File: src/rtl/if_pkg.sv
// Shared types and constants for the instruction-fetch unit.
package if_pkg;

  typedef enum logic {
    FETCH  = 1'b0,
    HALTED = 1'b1
  } state_e;

  localparam logic [31:0] PC_INC        = 32'd4;
  localparam logic [31:0] HALT_WORD_DEF = 32'hFFFF_FFFF;

  typedef struct packed {
    logic [31:0] pc;
    logic [31:0] instr;
  } qent_t;

endpackage

File: src/rtl/if_prefetch_fifo.sv
// Circular prefetch queue holding {pc, instr} entries.
module if_prefetch_fifo
  import if_pkg::*;
#(
  parameter int DEPTH = 2
) (
  input  logic                    clk,
  input  logic                    rst,
  input  logic                    flush,
  input  logic                    push,
  input  logic                    pop,
  input  qent_t                   din,
  output qent_t                   dout,
  output logic                    full,
  output logic                    empty,
  output logic [$clog2(DEPTH):0]  count
);

  localparam int AW = $clog2(DEPTH);
  localparam int CW = AW + 1;

  qent_t         mem [DEPTH];
  logic [AW-1:0] head;
  logic [AW-1:0] tail;
  logic [CW-1:0] cnt;

  always_ff @(posedge clk or posedge rst) begin
    if (rst) begin
      head <= '0;
      tail <= '0;
      cnt  <= '0;
    end else if (flush) begin
      head <= '0;
      tail <= '0;
      cnt  <= '0;
    end else begin
      if (push) tail <= tail + AW'(1);
      if (pop)  head <= head + AW'(1);
      unique case ({push, pop})
        2'b10:   cnt <= cnt + CW'(1);
        2'b01:   cnt <= cnt - CW'(1);
        default: cnt <= cnt;
      endcase
    end
  end

  // Storage needs no reset; the count gates visibility.
  always_ff @(posedge clk) begin
    if (push && !flush) mem[tail] <= din;
  end

  assign dout  = mem[head];
  assign full  = (cnt == CW'(DEPTH));
  assign empty = (cnt == '0);
  assign count = cnt;

endmodule

File: src/rtl/if_fetch_ctrl.sv
// IF-stage fetch controller: PC, halt/redirect FSM, prefetch queue.
module if_fetch_ctrl
  import if_pkg::*;
#(
  parameter logic [31:0] RESET_PC  = 32'h0000_0000,
  parameter int          DEPTH     = 2,
  parameter logic [31:0] HALT_WORD = HALT_WORD_DEF
) (
  input  logic        clk,
  input  logic        rst,
  output logic [31:0] imem_addr,
  input  logic [31:0] imem_rdata,
  output logic        out_valid,
  input  logic        out_ready,
  output logic [31:0] out_instr,
  output logic [31:0] out_pc,
  output logic [31:0] out_pc4,
  input  logic        redirect_valid,
  input  logic [31:0] redirect_pc,
  output logic        halted,
  output logic        fault,
  output logic [31:0] fetch_count
);

  state_e      state_q;
  state_e      state_d;
  logic [31:0] pc_q;
  logic        fault_q;
  logic [31:0] cnt_q;

  logic        push;
  logic        pop;
  logic        full;
  logic        empty;
  logic        misaligned;
  logic        halt_push;
  qent_t       head;
  qent_t       din;
  logic [$clog2(DEPTH):0] unused_qcount;

  assign misaligned = (redirect_pc[1:0] != 2'b00);
  assign pop        = out_valid && out_ready;
  assign push       = (state_q == FETCH) && !redirect_valid
                      && (!full || pop);
  assign halt_push  = push && (imem_rdata == HALT_WORD);
  assign din        = '{pc: pc_q, instr: imem_rdata};

  if_prefetch_fifo #(.DEPTH(DEPTH)) u_fifo (
    .clk   (clk),
    .rst   (rst),
    .flush (redirect_valid),
    .push  (push),
    .pop   (pop),
    .din   (din),
    .dout  (head),
    .full  (full),
    .empty (empty),
    .count (unused_qcount)
  );

  always_comb begin
    state_d = state_q;
    unique case (1'b1)
      redirect_valid: state_d = misaligned ? HALTED : FETCH;
      halt_push:      state_d = HALTED;
      default:        state_d = state_q;
    endcase
  end

  always_ff @(posedge clk or posedge rst) begin
    if (rst) state_q <= FETCH;
    else     state_q <= state_d;
  end

  always_ff @(posedge clk or posedge rst) begin
    if (rst) begin
      pc_q    <= RESET_PC;
      fault_q <= 1'b0;
      cnt_q   <= '0;
    end else begin
      if (redirect_valid) begin
        if (misaligned) fault_q <= 1'b1;
        else            pc_q    <= redirect_pc;
      end else if (push) begin
        pc_q <= pc_q + PC_INC;
      end
      if (push) cnt_q <= cnt_q + 32'd1;
    end
  end

  assign imem_addr   = pc_q;
  assign out_valid   = !empty;
  assign out_instr   = out_valid ? head.instr : '0;
  assign out_pc      = out_valid ? head.pc : '0;
  assign out_pc4     = out_valid ? head.pc + PC_INC : '0;
  assign halted      = (state_q == HALTED);
  assign fault       = fault_q;
  assign fetch_count = cnt_q;

endmodule
File: config.mk
export PLATFORM = ihp-sg13g2
export DESIGN_NAME = if_fetch_ctrl
export DESIGN_NICKNAME = d
export VERILOG_FILES = /design/src/rtl/if_pkg.sv /design/src/rtl/if_prefetch_fifo.sv /design/src/rtl/if_fetch_ctrl.sv
export SDC_FILE = /design/constraint.sdc
export NUM_CORES = 1
export LEC_CHECK = 0
export BUFFER_PORTS_ARGS = -buffer_cell sg13g2_buf_2
export CAP_MARGIN = 20
export CORE_ASPECT_RATIO = 1.75
export CORE_MARGIN = 22
export CORE_UTILIZATION = 55
export CTS_BUF_LIST = sg13g2_buf_8
export CTS_CLUSTER_SIZE = 7
export DETAILED_ROUTE_END_ITERATION = 8
export PLACE_DENSITY = 0.84
export SKIP_LAST_GASP = 1
export SLEW_MARGIN = 40
export SYNTH_ARGS = -nofsm -noshare
export SYNTH_HDL_FRONTEND = slang
export SYNTH_SLANG_ARGS = --single-unit
File: constraint.sdc
create_clock -name clk -period 1.9 [get_ports clk]
set_input_delay 0.38 -clock clk [delete_from_list [all_inputs] [get_ports clk]]
set_output_delay 0.38 -clock clk [all_outputs]
set_load 0.01 [all_outputs]
# --- Word level (Yosys, flattened, before mapping) ---
# Memory sizes are Yosys's and may differ from the RTL's.
# Index checks and enable logic that the tools add are counted.
totals:
  regBits: 70
  latchBits: 0
  ram_bits: 128
  romBits: 0
  input_bits: 68
  out_inout_bits: 163
  word_cells: 54
  mem_count: 1
memory_table:
  columns: ["name", "depth", "word_bits", "rd", "rd_clocked_by_memory_dff", "wr", "line_no", "text"]
  rows:
  - ["u_fifo.mem", 2, 64, 1, 0, 1, "if_prefetch_fifo.sv:22", "qent_t mem [DEPTH];"]
op_classes:
  addsub: 7
  multipliers: 0
  div: 0
  magnitude_cmp: 0
  n_eq_ne: 5
  n_shift: 0
  mux: 16
  n_bitwise: 1
  n_reduce_logical: 17
ops:
  columns: ["cell", "n"]
  rows:
  - ["2-to-1 mux 32 bit", 6]
  - ["adder 32 x 3 -> 32 bit, second input constant", 2]
  - ["adder 32 x 1 -> 32 bit, second input constant", 1]
  - ["equality test 32 bit, second input constant", 1]
  - ["nonzero test 2 bit", 4]
  - ["2-to-1 mux 1 bit", 7]
  - ["logical AND 1 bit", 5]
  - ["equality test 2 bit, second input constant", 2]
  - ["case mux 2 bit (2 select lines)", 1]
  - ["AND reduction 2 bit", 2]
  - ["logical NOT 1 bit", 3]
  - ["nonzero test 3 bit", 1]
  - ["adder 1 bit, second input constant", 2]
  - ["adder 2 x 1 -> 2 bit, second input constant", 1]
  - ["equality test 2 x 1 -> 1 bit, second input constant", 1]
  - ["logical NOT 2 bit", 1]
  - ["2-to-1 mux 2 bit", 1]
  - ["inequality test 2 bit, second input constant", 1]
  - ["case mux 1 bit (2 select lines)", 1]
  - ["subtractor 2 x 1 -> 2 bit, second input constant", 1]
  - ["logical OR 1 bit", 1]
  - ["NOT 1 bit", 1]

# --- Depth between registers and ports, before layout ---
# Gate-level depths: netlist of run 1.
logic_depth:
  ltp_word: 8
  ltp_mapped: 10
  mapped_depth_nobuf: 6

# --- Cells and area by module ---
# A second synthesis of run 1 with hierarchy kept.
hier_totals:
  cells_unflattened: 974
  area_unflattened_um2: 19333.8
modules_own_cells:
  columns: ["module", "instances", "cells_per_inst", "area_each_um2", "seq_area_each_um2"]
  rows:
  - ["if_prefetch_fifo", 1, 367, 10884.5, 6466.5]
  - ["if_fetch_ctrl", 1, 607, 8449.3, 3233.3]

# --- Worst setup path after synthesis of run 1 ---
# Ideal clock, no wire load.
synth_timing:
  path_kind: "register to output"
  startpoint: "reg u_fifo.head"
  endpoint: "out out_pc4[31]"
  arrival_time_ns: 1.326
  t_required_ns: 1.520
  slack_ns: 0.194
  stages_incl_launch_ff: 9
  n_path_buf: 2
  path_cell_list: "dfrbpq_1 > buf_8 > mux2_1 > and4_1 > nand4_1 > buf_2 > nor4_2 > and3_1 > mux2_1"
synth_between:
  elab_chain_cells: 3
synth_lines:
  columns: ["item", "line_no", "text"]
  rows:
  - ["start, declared", "if_prefetch_fifo.sv:23", "logic [AW-1:0] head;"]
  - ["start signal, assigned", "if_prefetch_fifo.sv:38", "if (pop) head <= head + AW'(1);"]
  - ["memory read (2 x 64 bit)", null, null]
  - ["adder 32 x 3 -> 32 bit", "if_fetch_ctrl.sv:95", "assign out_pc4 = out_valid ? head.pc + PC_INC : '0;"]
  - ["2-to-1 mux 32 bit", "if_fetch_ctrl.sv:95", null]
  - ["end, declared", "if_fetch_ctrl.sv:17", "output logic [31:0] out_pc4,"]
# No other way between the ends.

# --- Worst setup path after layout of run 1 ---
# Ends and elaborated chain as after synthesis.

==> results.md, run 1 <==
- Initial Util: 56.0%
- Failing checks: max-fanout violations, negative setup slack
- Netlist cell types: 34
- Fin crit share: 114%
- Final WS setup: -0.262 ns
- Worst skew pair latency: 0.31 ns
- Final WL: 44400 um
- Slew Limit Fails: 0
- # rows: 64
- Post-DP HPWL: 35800 um
- Die area: 0.0535 mm^2
- Seq/Total Area, Yosys: 51.0%
- Port Buffer Count: 230
- Area leader, netlist: dfrbpq_1
- CTS tree: done
- Largest net degree at the start of global routing: 17
- RSZ-0062 raised after global routing: yes
- CP max FO: 8
- Simple-gate share of the synthesized area: 18.2%
- Number of warning messages in the yosys log: 1
- H-tree level count: 5
- Routed vias/inst: 5.94
- Main combinational cell family by area after synthesis: simple AND/OR/NAND/NOR gates
- Outcome: finished, violations left
- Worst EP arrival: 1.78 ns
- Routed wire per std cell: 28.4 um
- Final Hold Fails: 0
- Synthesis-to-finish area growth: 27.1%
- # hold bufs at CTS: 0
- Tightest Pin Transition: 0.417 ns
- Seq cells post-synth: 198
- Crit. End Element: primary output
- Fraction of layout cells with a size suffix above 1: 23.6%
- Worst slew margin: 83.4%
- CTS Sinks: 198
- Initial antenna violation count: 0
- Final Critical Period: 2.16 ns
- Setup violations, final: 22
- Global router's overall resource usage: 10.9%
- Remaining antenna violation count: 0
- Area contributors post-synth: dfrbpq_1, mux2_1, nand2_1
- Post-synthesis mux area share: 13.0%
- Share of the synthesized area in the top cell type: 51.0%
- Overall Power: 0.0133 W
- Maxcap violations: 0
- ANT cells: 0
- Worst VDD drop: 11.2 mV
- Clock buffer depth: 3
- F_max: 0.463 GHz
- Placer congestion estimate: 0.562
- Vias: 9296
- Gr ovfl total: 0
- Req. time, crit path: 1.52 ns
- Mapped Area: 0.0190 mm^2
- Fin Setup TNS: -4.06 ns
- Worst-path clk slew: 0.03 ns
- DRT iter0 DRCs: 725
- Leak: 790 nW
- Die Height: 290 um
- CTS buffer count: 49
- # DRC: 0
- Max-fanout violation count: 1
- Die Wd: 185 um
- Most frequent cells in the layout: buf_2, dfrbpq_1, mux2_1
- Worst Clk Skew: 0.00599 ns
- Vias in the first global route: 9327
- CP startpoint kind: register
- HP Class: in -> reg
- Power density cells: 551 mW/mm^2
- Avg Cell Area, Syn: 17.8 um^2
- Global-route wire length before repair: 66900 um
- CORE AREA: 0.0339 mm^2
- First-pass iteration count of the detailed router: 5
- WS Path Type: reg -> out
- Xor and xnor area share after synthesis: 3.90%
- CTS Root Cell: buf_8
- Syn Inst Count: 1070
- Finished Cell Area: 0.0242 mm^2
- Worst reg2reg setup slack: 0.32 ns
- Most common cell after layout, fill and taps aside: buf_2
- Nets@finish: 1630
- Ports: 231
- Compound-Gate Fraction of Synth Area: 8.61%
- Tap cells: 0
- DP Area: 0.0225 mm^2
-- worst max-delay path, stage by stage, from the launching register on --
cell,delay (ns)
dfrbpq_2,0.20
buf_8,0.09
mux2_1,0.15
and4_1,0.21
nand4_1,0.13
buf_4,0.13
nor4_2,0.14
and3_1,0.17
mux2_1,0.17
buf_2,0.09
-- final timing paths --
check | start | to | depth (start not counted)
max | u_fifo.head$_DFFE_PP0P_ | out_pc4[31] | 9
min | redirect_pc[26] | imem_addr[26]$_DFFE_PP0P_ | 3
max reg2reg | fetch_count[12]$_DFFE_PP0P_ | fetch_count[31]$_DFFE_PP0P_ | 6
min reg2reg | fetch_count[31]$_DFFE_PP0P_ | fetch_count[31]$_DFFE_PP0P_ | 1
max in group asynchronous | rst | imem_addr[9]$_DFFE_PP0P_ | 4
min in group asynchronous | rst | fetch_count[31]$_DFFE_PP0P_ | 2
-- flip-flops by register name, summed over array words and instances (netlist names) --
| name | count |
|---|---|
| halted | 1 |
| u_fifo.mem | 128 |
| fetch_count | 32 |
| imem_addr | 32 |
| fault | 1 |
| u_fifo.tail | 1 |
| u_fifo.head | 1 |
| u_fifo.count | 2 |
-- through the flow --
step / hold WS, ns / instances / setup slack, ns / utilization, %
3_3_place_gp: 0.267 / 1495 / -0.0198 / 66.3
5_1_grt: 0.251 / 1566 / -0.366 / 71.2
2_1_floorplan: 0.263 / 1197 / 0.0911 / -
6_report: 0.266 / 1566 / -0.262 / 71.2
3_5_place_dp: 0.283 / 1495 / -0.0389 / 66.3
4_1_cts: 0.243 / 1562 / -0.244 / 70.9
-- layout make-up --
cell class | instances | area (um^2)
clock buffer | 49 | 1160
tie | 128 | 929
multi-input combinational | 748 | 8470
timing repair buffer | 406 | 3700
inverter | 31 | 174
fill | 1479 | 9750
clock inverter | 6 | 32.7
sequential | 198 | 9700
-- kinds of logic (layout without fill, tap and decap cells) --
logic type,after synthesis,after routing
and+or+nand+nor,391,391
DFF,198,198
AOI/OAI and AO/OA,170,170
muxes,136,136
buffers and inverters,123,492
xor gates and xnor gates,51,51
other,1,128
-- where the power goes --
part | internal (W) | switching (W)
clock network | 0.00190 | 0.00117
registers | 0.00722 | 0.000631
logic | 0.00123 | 0.00118
total | 0.0103 | 0.00298
-- synth_stat cells (all sizes together) --
library cell  instances
a21o                 10
a21oi                78
a221oi                6
a22oi                14
and2                 44
and3                 13
and4                  8
buf                  92
dfrbpq              198
inv                  31
mux2                136
nand2               125
nand2b               20
nand3                29
nand3b                1
nand4                34
nor2                 64
nor2b                10
nor3                 25
nor4                 11
o21ai                62
or2                   3
or3                   1
or4                   3
tiehi                 1
xnor2                39
xor2                 12
-- metal layers --
metal / vias up / wire length, um / global-route usage, %
Metal5: - / 11 / 0
Metal4: 4 / 2600 / 0.787
Metal3: 358 / 18500 / 15.8
Metal2: 4231 / 23400 / 28.6
Metal1: 4703 / - / -
-- what timing repair did --
item | 4_1_cts | 5_1_grt
setup buffers | 12 | 5
cloned | 0 | 0
gates resized for setup | 48 | 26
endpoints found under the setup margin | 65 | 62
pin swaps | 23 | 11
(Power assumes the default switching activity.)
==> run 2, diff against run 1 <==
PLACE_DENSITY = default   (was 0.84)
PLACE_DENSITY_LB_ADDON = 0.1   (was default)
clock period = 2 ns   (was 1.9 ns; I/O delays follow)
==> results.md, run 2 (same netlist as run 1, synthesis figures left out) <==
- Slew Limit Fails: 0
- Final WS setup: -0.186 ns
- CP startpoint kind: register
- WS Path Type: reg -> out
- Fraction of layout cells with a size suffix above 1: 23.1%
- Overall Power: 0.0125 W
- CTS Sinks: 198
- # hold bufs at CTS: 0
- Worst slew margin: 84.3%
- Remaining antenna violation count: 0
- Final WL: 42700 um
- Worst EP arrival: 1.79 ns
- WL Metal2: 22600 um
- Most frequent cells in the layout: buf_2, dfrbpq_1, mux2_1
- Initial Util: 56.0%
- Crit-path cells: buf_4, buf_1, nand4_1, o21ai_1, buf_2, nand2_1, nor4_2, and3_1, mux2_1, buf_2
- Die Wd: 185 um
- Maxcap violations: 0
- Worst Clk Skew: 0.00899 ns
- CTS tree: done
- RSZ-0062 raised after global routing: yes
- Max layer used: Metal4
- Global-route wire length before repair: 63500 um
- Gr ovfl total: 0
- Setup violations, final: 20
- Nets@finish: 1602
- H-tree level count: 5
- F_max: 0.457 GHz
- Clock buffer depth: 3
- CTS Root Cell: buf_8
- Routed wire per std cell: 27.7 um
- Outcome: finished, violations left
- Global router's overall resource usage: 10.5%
- Slowest cell delay on critical path: 0.23 ns
- Worst-path clk slew: 0.03 ns
- Largest net degree at the start of global routing: 17
- Tightest Pin Transition: 0.395 ns
- Die Height: 290 um
- Req. time, crit path: 1.60 ns
- Wire length on Metal4: 1260 um
- Ports: 231
- Post-DP HPWL: 34400 um
- Max-fanout violation count: 1
- Dpl cells: 1465
- CTS buffer count: 49
- Port Buffer Count: 230
- Worst path slowest cell: nor4_2
- Vias: 8818
- CP max FO: 8
- Most common cell after layout, fill and taps aside: buf_2
- Max reg flops: 128
- Final Critical Period: 2.19 ns
- HP Class: in -> reg
- Hold Worst Slack: 0.263 ns
- # DRC: 0
- CORE AREA: 0.0339 mm^2
- Crit. End Element: primary output
- Fill cells: 1651
- Die area: 0.0535 mm^2
- DRT iter0 DRCs: 540
- Worst Path Buf+Inv: 4
- Largest reg by FF count: u_fifo.mem
- Delay-heaviest family, CP: simple AND/OR/NAND/NOR gates
- Placer congestion estimate: 0.574
- Synthesis-to-finish area growth: 25.3%
- Worst VDD drop: 19.9 mV
- Final Hold Fails: 0
- Leak: 775 nW
- Power density cells: 525 mW/mm^2
- Fin crit share: 109%
- Vias in the first global route: 8933
- Failing checks: max-fanout violations, negative setup slack
- Fin cells: 1538
- Routed vias/inst: 5.73
- ANT cells: 0
- Worst skew pair latency: 0.31 ns
- Worst reg2reg setup slack: 0.31 ns
- Routed Metal3 length: 18800 um
- Initial antenna violation count: 0
- First-pass iteration count of the detailed router: 4
- Most common cell on crit path: buf_2
- Tap cells: 0
- # rows: 64
- Final core utilization: 70.3%
## run 2: cell count changes in the layout (fill, tap and decap cells not counted), sizes merged
cell,change
buf,-28
## run 2: worst paths after layout
kind	startpoint	end	cells past startpoint
worst max-delay path	u_fifo.head$_DFFE_PP0P_	out_pc4[31]	10
worst max register to register	imem_addr[3]$_DFFE_PP0P_	imem_addr[31]$_DFFE_PP0P_	6
worst min register to register	fetch_count[31]$_DFFE_PP0P_	fetch_count[31]$_DFFE_PP0P_	1
worst min-delay path	redirect_valid	u_fifo.tail$_DFFE_PP0P_	2
min in group asynchronous	rst	fetch_count[4]$_DFFE_PP0P_	3
max in group asynchronous	rst	fetch_count[17]$_DFFE_PP0P_	4
## run 2: per-layer routing
| layer | vias up | global-route usage (%) |
|---|---|---|
| Metal4 | 0 | 0.513 |
| Metal1 | 4648 | - |
| Metal3 | 199 | 16.0 |
| Metal2 | 3971 | 26.4 |
| Metal5 | - | 0 |
## run 2: report_power, final
part	switching (W)	total [W]	internal, W
sequential	0.000549	0.00741	0.00686
combinational	0.00107	0.00220	0.00113
clock	0.00111	0.00291	0.00180
## run 2: layout make-up
cell class	count	area [um^2]	area share, %
clock inverter	6	32.7	0.137
inverter	31	169	0.708
tie	128	929	3.90
timing repair buffer	378	3420	14.3
multi-input combinational	748	8420	35.3
sequential	198	9700	40.7
clock buffer	49	1160	4.85
## run 2: stage by stage
stage | instance area (um^2) | setup TNS, ns | setup WS (ns)
global placement | 22300 | 0 | 0.0986
CTS | 23700 | -2.23 | -0.200
floorplan | 19900 | 0 | 0.171
detailed placement | 22300 | 0 | 0.103
global route | 23800 | -4.54 | -0.298
finish | 23800 | -1.96 | -0.186
## run 2: worst reg2reg max path: stages (launching register included)
cell and delay (ns):
dfrbpq_1 0.27, and3_1 0.21, nand3_1 0.32, nor4_1 0.41, nand4_1 0.20, o21ai_1 0.08, a21oi_1 0.08
## run 2: repair_timing
item / CTS / global route
setup endpoints to repair: 29 / 56
setup buffers: 10 / 8
resized for setup: 23 / 22
pin swaps: 7 / 8
